$ cat src/rtl/seq_divider.sv
// seq_divider: iterative radix-2 restoring divider for the RV32M path.
// Executes DIV, DIVU, REM and REMU, one conditional subtract-and-shift
// step per clock, with the RISC-V results for divide-by-zero and for
// signed overflow.
//
// Ports:
//   clk       - single clock, all state updates on the rising edge
//   reset     - asynchronous active-high reset, clears all state
//   start     - request strobe, accepted in IDLE or DONE
//   op        - 00 DIV, 01 DIVU, 10 REM, 11 REMU (sampled with start)
//   dividend  - rs1 value (sampled with start)
//   divisor   - rs2 value (sampled with start)
//   busy      - high while iterating (CALC)
//   done      - one-cycle pulse, result valid in the same cycle
//   result    - quotient or remainder, held until the next completion
module seq_divider #(
  parameter int WIDTH = 32
) (
  input  logic             clk,
  input  logic             reset,
  input  logic             start,
  input  logic [1:0]       op,
  input  logic [WIDTH-1:0] dividend,
  input  logic [WIDTH-1:0] divisor,
  output logic             busy,
  output logic             done,
  output logic [WIDTH-1:0] result
);

  localparam int CW = $clog2(WIDTH);

  localparam logic [1:0] S_IDLE = 2'd0;
  localparam logic [1:0] S_CALC = 2'd1;
  localparam logic [1:0] S_DONE = 2'd2;

  localparam logic [CW-1:0]    LAST_ITER = CW'(WIDTH - 1);
  localparam logic [WIDTH-1:0] MOST_NEG  = {1'b1, {(WIDTH-1){1'b0}}};

  logic [1:0]       state;
  logic [CW-1:0]    count;
  logic [WIDTH-1:0] rem_q;
  // Holds the dividend magnitude; its MSBs shift out into the partial
  // remainder while quotient bits shift in from the bottom.
  logic [WIDTH-1:0] quo_q;
  logic [WIDTH-1:0] dsr_q;
  logic             is_rem_q;
  logic             neg_quo_q;
  logic             neg_rem_q;

  logic             is_signed;
  logic             a_neg;
  logic             b_neg;
  logic [WIDTH-1:0] a_mag;
  logic [WIDTH-1:0] b_mag;
  logic             div_zero;
  logic             overflow;

  logic [WIDTH:0]   shifted;
  logic [WIDTH:0]   trial;
  logic             take;
  logic [WIDTH-1:0] rem_next;
  logic [WIDTH-1:0] quo_next;
  logic [WIDTH-1:0] final_quo;
  logic [WIDTH-1:0] final_rem;

  assign busy = (state == S_CALC);
  assign done = (state == S_DONE);

  // Operand decode at capture: magnitudes for signed ops and the two
  // special cases that skip iteration entirely.
  always_comb begin
    is_signed = ~op[0];
    a_neg     = is_signed & dividend[WIDTH-1];
    b_neg     = is_signed & divisor[WIDTH-1];
    a_mag     = a_neg ? (~dividend + 1'b1) : dividend;
    b_mag     = b_neg ? (~divisor + 1'b1) : divisor;
    div_zero  = (divisor == '0);
    overflow  = is_signed && (dividend == MOST_NEG) && (divisor == '1);
  end

  // One restoring step. The remainder is always below the divisor, so the
  // shifted value fits in WIDTH+1 bits and bit WIDTH of the difference is
  // a reliable sign.
  always_comb begin
    shifted   = {rem_q, quo_q[WIDTH-1]};
    trial     = shifted - {1'b0, dsr_q};
    take      = ~trial[WIDTH];
    rem_next  = take ? trial[WIDTH-1:0] : shifted[WIDTH-1:0];
    quo_next  = {quo_q[WIDTH-2:0], take};
    final_quo = neg_quo_q ? (~quo_next + 1'b1) : quo_next;
    final_rem = neg_rem_q ? (~rem_next + 1'b1) : rem_next;
  end

  // Control and datapath registers. IDLE and DONE share the capture path
  // so a start in the DONE cycle issues back-to-back.
  always_ff @(posedge clk or posedge reset) begin
    if (reset) begin
      state     <= S_IDLE;
      count     <= '0;
      rem_q     <= '0;
      quo_q     <= '0;
      dsr_q     <= '0;
      is_rem_q  <= 1'b0;
      neg_quo_q <= 1'b0;
      neg_rem_q <= 1'b0;
      result    <= '0;
    end else begin
      case (state)
        S_CALC: begin
          rem_q <= rem_next;
          quo_q <= quo_next;
          if (count == LAST_ITER) begin
            result <= is_rem_q ? final_rem : final_quo;
            count  <= '0;
            state  <= S_DONE;
          end else begin
            count <= count + 1'b1;
          end
        end
        default: begin
          if (start) begin
            if (div_zero) begin
              result <= op[1] ? dividend : '1;
              state  <= S_DONE;
            end else if (overflow) begin
              result <= op[1] ? '0 : dividend;
              state  <= S_DONE;
            end else begin
              rem_q     <= '0;
              quo_q     <= a_mag;
              dsr_q     <= b_mag;
              is_rem_q  <= op[1];
              neg_quo_q <= a_neg ^ b_neg;
              neg_rem_q <= a_neg;
              count     <= '0;
              state     <= S_CALC;
            end
          end else begin
            state <= S_IDLE;
          end
        end
      endcase
    end
  end

endmodule

$ cat config.mk
export PLATFORM = asap7
export DESIGN_NAME = seq_divider
export DESIGN_NICKNAME = d
export VERILOG_FILES = /design/src/rtl/seq_divider.sv
export SDC_FILE = /design/constraint.sdc
export NUM_CORES = 1
export LEC_CHECK = 0
export ABC_AREA = 1
export BUFFER_PORTS_ARGS = -buffer_cell BUFx4_ASAP7_75t_R
export CAP_MARGIN = 20
export CELL_PAD_IN_SITES_DETAIL_PLACEMENT = 1
export CELL_PAD_IN_SITES_GLOBAL_PLACEMENT = 1
export CORE_MARGIN = 1
export CORE_UTILIZATION = 35
export CORNER = BC
export DETAILED_ROUTE_END_ITERATION = 10
export PLACE_DENSITY = 0.64
export SYNTH_ARGS = -nofsm -noshare
export SYNTH_HDL_FRONTEND = slang
export SYNTH_SLANG_ARGS = --single-unit
$ cat constraint.sdc
# times in ps, capacitances in fF
create_clock -name clk -period 710 [get_ports clk]
set_input_delay 71 -clock clk [delete_from_list [all_inputs] [get_ports clk]]
set_output_delay 71 -clock clk [all_outputs]
set_load 0.5 [all_outputs]
==> results.md, run 1 <==
* Setup_tns at 0 ps
* Commonest non-fill, non-tap cell in the layout: INVx1
* Sequential area share after synthesis at 23.4%
* Worst Tran Pin Value at 209 ps
* Placer Congestion at 0.594
* PortBufs at 102
* Max-Cap Viols at 0
* Initial Utilization at 35.2%
* WP data arrival at 567 ps
* CTS Buffer Depth at 2
* Maximum clock rate at 1920 MHz
* WL final at 6590 um
* Crit path required time at 756 ps
* Die X at 27.3 um
* Kind of critical path: flip-flop to flip-flop
* Warnings from Yosys at 1
* Worst r2r src: dsr_q[0]
* # Post-CTS Setup Buffers at 0
* Aggregate global routing overflow at 0
* DRT antenna net count at 0
* Global Route Usage Sum at 10.8%
* Hold_buf cts at 0
* FP Rows at 93
* Worst Setup EP: result[27]
* CTS Buf Count at 17
* CTS tree: built
* Crit path capture type: flip-flop
* DRT Pass-1 Iters at 4
* Top_reg_cell synth: DFFASRHQNx1
* Critical Path Source Type: flip-flop
* Core area at 633 sq um
* R2R Setup Slk at 189 ps
* Htree depth at 4
* DR vias at 17.5k
* Most frequent cells in the layout: 264 x INVx1, 218 x NAND2x1, 217 x NOR2x1
* Final hold violation count at 0
* Wire per inst at 2.84 um
* Worst-path maximum fanout at 19
* Vias in the first global route at 16.2k
* Status: finished clean
* Fin nets at 2142
* Iteration-0 DRC Markers at 410
* Skew final at 13.5 ps
* Count of clock tree sinks at 138
* Yosys reg bits at 138
* # fillers at 3993
* Area grow syn2layout at 10.9%
* Netlist Area Pre-Place at 223 sq um
* RR Endpoint: result[27]
* Mean Syn Cell Area at 0.118 sq um
* Vias per cell at 7.54
* Antenna cells at 0
* Top Ports at 103
* Worst Setup SP: dsr_q[0]
* Period utilization at 73.4%
* Die ar. at 743 sq um
* Worst-path clk slew at 11 ps
* Final setup viols at 0
* Ratio of cells with drive above 1 in the final layout at 21.7%
* Async SR Flop Fraction at 100%
* Final min period at 521 ps
* Post_cts resized at 0
* DP Wirelength at 5250 um
* RSZ-0062 raised after global routing: false
* Cells after Synth at 1895
* Hold Crit Class: input pin to asynchronous set/reset pin
* Global-route wire length before repair at 9700 um
* Remaining DRCs at 0
* Largest net degree at the start of global routing at 94
* Synth cell types at 45
* Die Y at 27.3 um
* Worst R2R Path Depth at 22
* Clock Tree Root: BUFx8
* Max_slew headroom at 34.6%
* Fin. max-slew vios at 0
* Worst skew pair latency at 68 ps
-- logic make-up (layout without fill, tap and decap cells) --
kind of cell | after synthesis | after routing | share of synthesized area [%]
flip-flops | 138 | 138 | 23.4
AO/OA/AOI/OAI | 558 | 558 | 27.6
buffers and inverters | 363 | 416 | 8.66
XOR/XNOR | 145 | 145 | 10.4
other | 1 | 138 | 0.0196
adder cells (fa/ha/maj) | 30 | 30 | 1.80
AND/OR/NAND/NOR | 660 | 660 | 28.0
-- per-layer routing --
layer	GRT usage [%]	vias up	routed length, um
M3	22.7	796	3370
M2	25.3	10100	2660
M7	0	-	0
M6	0	0	0
M1	-	6473	-
M4	2.51	108	444
M5	1.84	0	115
-- how the worst min path moves through the flow --
| stage | slack, ps | from | endpoint | cells after the start |
|---|---|---|---|---|
| after floorplan | 38 | result[5] | result[5] | 1 |
| after global placement | 40 | result[14] | result[14] | 1 |
| after detailed placement | 40 | result[6] | result[6] | 1 |
| after CTS | 28 | reset | dsr_q[20] | 2 |
| after global routing | 26 | dividend[0] | quo_q[0] | 2 |
| final | 27 | reset | dsr_q[20] | 2 |
-- Yosys cell counts (7+ instances only) --
| master | n | area [sq um] |
|---|---|---|
| NOR2x1 | 217 | 19.0 |
| OAI22x1 | 14 | 2.04 |
| AOI21x1 | 153 | 17.8 |
| XNOR2x2 | 31 | 4.97 |
| AND2x2 | 40 | 3.50 |
| AO221x1 | 31 | 4.52 |
| BUFx3 | 7 | 0.612 |
| OAI21x1 | 129 | 15.0 |
| AO32x1 | 30 | 3.50 |
| OA21x2 | 40 | 4.08 |
| XOR2x2 | 111 | 17.8 |
| DFFASRHQNx1 | 138 | 52.3 |
| BUFx2 | 77 | 5.61 |
| AND3x1 | 74 | 6.47 |
| INVx1 | 265 | 11.6 |
| OR2x2 | 8 | 0.700 |
| MAJx2 | 29 | 3.81 |
| AND4x1 | 26 | 2.65 |
| NAND2x2 | 17 | 2.48 |
| NOR3x1 | 10 | 1.60 |
| NOR2x2 | 13 | 1.90 |
| AO21x1 | 149 | 13.0 |
| NAND2x1 | 218 | 19.1 |
| NAND3x1 | 14 | 2.25 |
-- worst max-delay path, stage by stage (launching register included) --
cell and delay (ps):
DFFASRHQNx1 44, INVx1 16, NAND2x1 15, INVx1 12, FAx1 32, INVx1 19, NOR2x1 12, OAI21x1 9
OAI21x1 21, NAND2x1 11, AOI21x1 11, OAI21x1 59, NAND2x2 79, NAND2x1 18, NAND2x1 22, NOR2x1 17
NAND2x1 15, INVx1 10, NAND3x1 19, OAI21x1 11, XOR2x2 28, AOI21x1 8, OAI21x1 12
-- stage by stage --
step / cells / util, % / instance area (sq um) / worst slack (ps) / hold slack, ps
after floorplan: 2032 / - / 229 / 302 / 37.8
after global placement: 2286 / 37.9 / 240 / 189 / 39.6
after detailed placement: 2286 / 37.9 / 240 / 183 / 39.6
after CTS: 2318 / 39.1 / 248 / 194 / 27.9
after global routing: 2318 / 39.1 / 248 / 165 / 25.6
final: 2318 / 39.1 / 248 / 189 / 26.7
-- layout make-up --
type	instances	area [sq um]	share of cell area, %
clock inverter	10	1.14	0.459
sequential	138	52.3	21.1
tie	138	6.04	2.44
multi-input combinational	1393	152	61.2
inverter	272	12.0	4.86
clock buffer	22	6.36	2.57
tap	233	6.79	2.74
timing repair buffer	112	11.4	4.61
-- registers in the layout, indices dropped and copies added (netlist names) --
signal     count
count          5
neg_rem_q      1
neg_quo_q      1
state          2
quo_q         32
result        32
rem_q         32
is_rem_q       1
dsr_q         32
Power of run 1 is not shown: default switching activity piles up to over one toggle a cycle in this logic, so the estimate is an artifact.
==> run 2, diff against run 1 <==
==> constraint.sdc (replaced) <==
# times in ps, capacitances in fF
create_clock -name clk -period 500 [get_ports clk]
set_input_delay 50 -clock clk [delete_from_list [all_inputs] [get_ports clk]]
set_output_delay 50 -clock clk [all_outputs]
set_load 0.5 [all_outputs]
==> run 2 against run 1 <==
  * Fmax is 9.1% higher
  * First-iteration DRC count is 17% lower
  * Critical path depth is 2 higher
  * Worst setup slack worse by 170 ps
  * Die area stayed put
  * Global-route usage is 0.067 points lower
==> results.md, run 2 (same netlist as run 1, synthesis figures left out) <==
* DP Wirelength at 5280 um (was 5250 um)
* Vias in the first global route at 16.3k (was 16.2k)
* Die X at 27.3 um (unchanged)
* Status: finished clean (unchanged)
* # Post-CTS Setup Buffers at 0 (unchanged)
* Antenna cells at 0 (unchanged)
* M3 WL post-DR at 3350 um (was 3370 um)
* Final min period at 478 ps (was 521 ps)
* Initial Utilization at 35.2% (unchanged)
* Worst Tran Pin Value at 191 ps (was 209 ps)
* Top Ports at 103 (unchanged)
* Hold Crit Class: input pin to flip-flop (was input pin to asynchronous set/reset pin)
* Placer Congestion at 0.602 (was 0.594)
* Hold_buf cts at 0 (unchanged)
* Largest net degree at the start of global routing at 63 (was 94)
* Final hold violation count at 0 (unchanged)
* Die Y at 27.3 um (unchanged)
* Skew final at 5.65 ps (was 13.5 ps)
* Design area at 249 sq um (was 248 sq um)
* Wire length on M4 at 401 um (was 444 um)
* Iteration-0 DRC Markers at 340 (was 410)
* FP Rows at 93 (unchanged)
* WP data arrival at 523 ps (was 567 ps)
* Placed cell area at 242 sq um (was 240 sq um)
* Ratio of cells with drive above 1 in the final layout at 22.2% (was 21.7%)
* Worst-path clk slew at 11 ps (about the same)
* Vias per cell at 7.46 (was 7.54)
* Fin. max-slew vios at 0 (unchanged)
* PortBufs at 102 (unchanged)
* Critical Path Source Type: flip-flop (unchanged)
* DR vias at 17.4k (was 17.5k)
* Wire per inst at 2.80 um (was 2.84 um)
* Core area at 633 sq um (unchanged)
* Clock Tree Root: BUFx8 (unchanged)
* DRT Pass-1 Iters at 4 (unchanged)
* Aggregate global routing overflow at 0 (unchanged)
* Period utilization at 95.6% (was 73.4%)
* Global-route wire length before repair at 9690 um (was 9700 um)
* Remaining DRCs at 0 (unchanged)
* Worst-path maximum fanout at 11 (was 19)
* CTS Buf Count at 17 (unchanged)
* CTS tree: built (unchanged)
* Htree depth at 4 (unchanged)
* Crit path capture type: flip-flop (unchanged)
* Global Route Usage Sum at 10.7% (was 10.8%)
* RSZ-0062 raised after global routing: false (unchanged)
* Post_cts resized at 0 (unchanged)
* Worst skew pair latency at 64 ps (was 68 ps)
* Commonest non-fill, non-tap cell in the layout: INVx1 (unchanged)
* Area grow syn2layout at 11.4% (was 10.9%)
* Fin nets at 2157 (was 2142)
* Kind of critical path: flip-flop to flip-flop (unchanged)
* Most frequent cells in the layout: 264 x INVx1, 218 x NAND2x1, 217 x NOR2x1 (unchanged)
* Count of clock tree sinks at 138 (unchanged)
* Hold slack at 12.1 ps (was 26.7 ps)
* Max-Cap Viols at 0 (unchanged)
* DRT antenna net count at 0 (unchanged)
* CTS Buffer Depth at 2 (unchanged)
* WL final at 6540 um (was 6590 um)
* Die ar. at 743 sq um (unchanged)
* Final setup viols at 0 (unchanged)
* # fillers at 3991 (was 3993)
* Max_slew headroom at 40.3% (was 34.6%)
* Routed M2 length at 2670 um (was 2660 um)
* Maximum clock rate at 2090 MHz (was 1920 MHz)
* Crit path required time at 545 ps (was 756 ps)
* Setup_tns at 0 ps (unchanged)
run 2: cell count changes in the layout (fill, tap and decap cells not counted), sizes merged:
| cell | change |
|---|---|
| INV | +1 |
| BUF | +13 |
run 2: critical path, stage by stage, from the launching register on:
cell,delay (ps)
DFFASRHQNx1,44
INVx1,17
NAND2x1,12
INVx1,11
FAx1,26
INVx1,20
NOR2x1,13
OAI21x1,11
OAI21x1,18
AOI21x1,20
OAI21x1,16
NAND2x2,29
BUFx3,31
AOI21x1,11
NOR2x1,22
NOR2x1,24
NAND2x1,24
NOR2x2,22
NAND2x2,15
INVx2,8
NAND2x1,11
AOI21x1,9
OAI21x1,14
OAI21x1,9
NAND2x1,11
run 2: stage by stage:
| stage | cells | utilization (%) | setup WS, ps |
|---|---|---|---|
| floorplan | 2032 | - | 92.2 |
| detailed placement | 2301 | 38.2 | 33.7 |
| global route | 2332 | 39.3 | 3.31 |
| global placement | 2301 | 38.2 | 42.4 |
| CTS | 2332 | 39.3 | 27.0 |
| finish | 2332 | 39.3 | 22.2 |
run 2: layout make-up:
type | count | area, sq um | area share [%]
Multi-Input combinational cell | 1393 | 152 | 60.9
Clock inverter | 11 | 1.25 | 0.504
Inverter | 272 | 12.0 | 4.84
Tie cell | 138 | 6.04 | 2.43
Sequential cell | 138 | 52.3 | 21.0
Clock buffer | 20 | 5.85 | 2.35
Tap cell | 233 | 6.79 | 2.73
Timing Repair Buffer | 127 | 12.9 | 5.18
run 2: per-layer routing:
metal,GRT usage (%),vias up,share of wire (%)
M7,0,-,0
M6,0,0,0
M5,1.88,0,1.8
M4,2.26,104,6.1
M3,22.5,686,51
M2,25.4,10100,41
M1,-,6501,-
run 2: final timing paths:
check                             from    endpoint  slack (ps)  depth (start not counted)
setup / recovery              dsr_q[0]  result[26]          22                         24
hold / removal             dividend[0]    quo_q[0]          12                          2
setup reg to reg              dsr_q[0]  result[26]          22                         24
hold reg to reg              result[7]   result[7]          40                          1
max in group asynchronous        reset   result[3]         366                          3
min in group asynchronous        reset   dsr_q[25]          17                          2
Power of run 2 is left out for the same reason.
==> run 3, diff against run 2 <==
--- a/config.mk
+++ b/config.mk
@@ -10,7 +10,7 @@
 export CAP_MARGIN = 20
 export CELL_PAD_IN_SITES_DETAIL_PLACEMENT = 1
 export CELL_PAD_IN_SITES_GLOBAL_PLACEMENT = 1
-export CORE_MARGIN = 1
+export CORE_MARGIN = 2
 export CORE_UTILIZATION = 35
 export CORNER = BC
 export DETAILED_ROUTE_END_ITERATION = 10
==> run 3 against run 2 <==
  * Worst setup slack better by 11 ps
  * Worst hold slack better by 1.5 ps
  * Flip-flop and latch count unchanged
  * Final area down 0.27%
  * Fmax up 2.4%
  * Die area up 15%
  * Utilization up 0.40 points
  * Highest routed layer unchanged
==> results.md, run 3 (same netlist as run 1, synthesis figures left out) <==
* Status: finished clean (unchanged)
* CTS tree: built (unchanged)
* Setup_tns at 0 ps (unchanged)
* Vias per cell at 7.49 (was 7.46)
* M2 Track Usage GR at 21.4% (was 25.4%)
* Maximum clock rate at 2140 MHz (was 2090 MHz)
* # Post-CTS Setup Buffers at 0 (unchanged)
* Placer Congestion at 0.598 (was 0.602)
* DRT antenna net count at 0 (unchanged)
* DRT Pass-1 Iters at 4 (unchanged)
* PortBufs at 102 (unchanged)
* Worst-path cell chain: NAND2x1, INVx1, FAx1, INVx1, NOR2x1, OAI21x1, OAI21x1, AOI21x1, OAI21x1, NAND2x2, BUFx3, AOI21x1, NOR2x1, NOR2x1, NAND2x1, OAI21x1, AND3x2, NAND2x1, AOI21x1, AOI21x1, OAI21x1 (was INVx1, NAND2x1, INVx1, FAx1, INVx1, NOR2x1, OAI21x1, OAI21x1, AOI21x1, OAI21x1, NAND2x2, BUFx3, AOI21x1, NOR2x1, NOR2x1, NAND2x1, NOR2x2, NAND2x2, INVx2, NAND2x1, AOI21x1, OAI21x1, OAI21x1, NAND2x1)
* Hold_buf cts at 0 (unchanged)
* Period utilization at 93.3% (was 95.6%)
* Post_cts resized at 0 (unchanged)
* Initial Utilization at 35.7% (was 35.2%)
* Largest net degree at the start of global routing at 78 (was 63)
* Die Y at 29.3 um (was 27.3 um)
* Commonest non-fill, non-tap cell in the layout: INVx1 (unchanged)
* WP data arrival at 513 ps (was 523 ps)
* DP Wirelength at 5430 um (was 5280 um)
* CTS Buffer Depth at 2 (unchanged)
* Count of clock tree sinks at 138 (unchanged)
* Ratio of cells with drive above 1 in the final layout at 22.2% (about the same)
* Antenna cells at 0 (unchanged)
* WL final at 6650 um (was 6540 um)
* Worst-path maximum fanout at 11 (unchanged)
* RSZ-0062 raised after global routing: false (unchanged)
* Crit path capture type: flip-flop (unchanged)
* Die ar. at 856 sq um (was 743 sq um)
* Final hold violation count at 0 (unchanged)
* Fin nets at 2155 (was 2157)
* CP most frequent cell: OAI21x1 (unchanged)
* Hold Crit Class: input pin to asynchronous set/reset pin (was input pin to flip-flop)
* Skew final at 6.58 ps (was 5.65 ps)
* Final setup viols at 0 (unchanged)
* M4 Track Usage GR at 2.53% (was 2.26%)
* Placed cell area at 241 sq um (was 242 sq um)
* Most frequent cells in the layout: 264 x INVx1, 218 x NAND2x1, 217 x NOR2x1 (unchanged)
* Top Ports at 103 (unchanged)
* WP buf/inv at 3 (was 5)
* DR vias at 17.5k (was 17.4k)
* Die X at 29.3 um (was 27.3 um)
* Top delay family on crit path: simple AND/OR/NAND/NOR gates (unchanged)
* Clock Tree Root: BUFx8 (unchanged)
* CTS Buf Count at 17 (unchanged)
* Worst-path clk slew at 10 ps (was 11 ps)
* DP Worst Slack at 38.5 ps (was 33.7 ps)
* Final min period at 467 ps (was 478 ps)
* Area grow syn2layout at 11.1% (was 11.4%)
* Global Route Usage Sum at 9.23% (was 10.7%)
* Worst skew pair latency at 64 ps (about the same)
* Wire per inst at 2.86 um (was 2.80 um)
* Global-route wire length before repair at 9760 um (was 9690 um)
* Critical Path Source Type: flip-flop (unchanged)
* Final WS setup at 33.3 ps (was 22.2 ps)
* Vias in the first global route at 15.9k (was 16.3k)
* Worst Tran Pin Value at 285 ps (was 191 ps)
* Remaining DRCs at 0 (unchanged)
* Aggregate global routing overflow at 0 (unchanged)
* Crit path required time at 547 ps (was 545 ps)
* Max-Cap Viols at 0 (unchanged)
* FP Rows at 92 (was 93)
* Htree depth at 4 (unchanged)
* M3 Use GR at 19.0% (was 22.5%)
* Iteration-0 DRC Markers at 375 (was 340)
* Fin. max-slew vios at 0 (unchanged)
* Core area at 625 sq um (was 633 sq um)
* Max_slew headroom at 11.1% (was 40.3%)
* Max incr delay on CP at 54 ps (was 44 ps)
* Kind of critical path: flip-flop to flip-flop (unchanged)
* Slowest cell on crit path: DFFASRHQNx1 (unchanged)
* GR peak layer: M2 (unchanged)
* Design area at 248 sq um (was 249 sq um)
run 3: cell count changes in the layout (fill, tap and decap cells not counted), sizes merged:
cell	before	now
BUF	147	143
INV	282	286
CKINVDC	1	0
run 3: final timing paths:
check | from | end | slack [ps] | depth (start not counted)
worst max-delay path | quo_q[31] | result[23] | 33 | 21
worst min-delay path | reset | rem_q[28] | 14 | 2
worst max register to register | quo_q[31] | result[23] | 33 | 21
worst min register to register | result[7] | result[7] | 40 | 1
max in group asynchronous | reset | rem_q[1] | 387 | 3
min in group clk | dividend[0] | quo_q[0] | 16 | 2
run 3: final cells by class:
| cell class | count | area (sq um) |
|---|---|---|
| Clock buffer | 18 | 5.54 |
| Clock inverter | 14 | 1.18 |
| Fill cell | 3962 | 377 |
| Inverter | 272 | 12.0 |
| Multi-Input combinational cell | 1393 | 152 |
| Sequential cell | 138 | 52.3 |
| Tap cell | 231 | 6.74 |
| Tie cell | 138 | 6.04 |
| Timing Repair Buffer | 125 | 12.7 |
run 3: through the flow:
stage | util (%) | instances | hold WS, ps
6_report | 39.7 | 2329 | 13.7
3_3_place_gp | 38.6 | 2297 | 39.5
2_1_floorplan | - | 2032 | 37.8
3_5_place_dp | 38.6 | 2297 | 39.7
4_1_cts | 39.7 | 2329 | 10.0
5_1_grt | 39.7 | 2329 | 11.1
run 3: metal layers:
| layer | vias to the layer above | wire length [um] | part of all wire (%) |
|---|---|---|---|
| M4 | 105 | 455 | 6.8 |
| M7 | - | 0 | 0 |
| M6 | 0 | 0 | 0 |
| M5 | 0 | 145 | 2.2 |
| M2 | 10100 | 2730 | 41 |
| M3 | 715 | 3320 | 50 |
| M1 | 6499 | - | - |
run 3: worst register-to-register path: cells and delay by family, from the launching register on:
family                     cells  stage delay [ps]
adders and majority gates      1               33
AOI/OAI and AO/OA              9              143
buffers and inverters          3               65
DFF                            1               54
and+or+nand+nor                8              157
Power of run 3 is left out for the same reason.
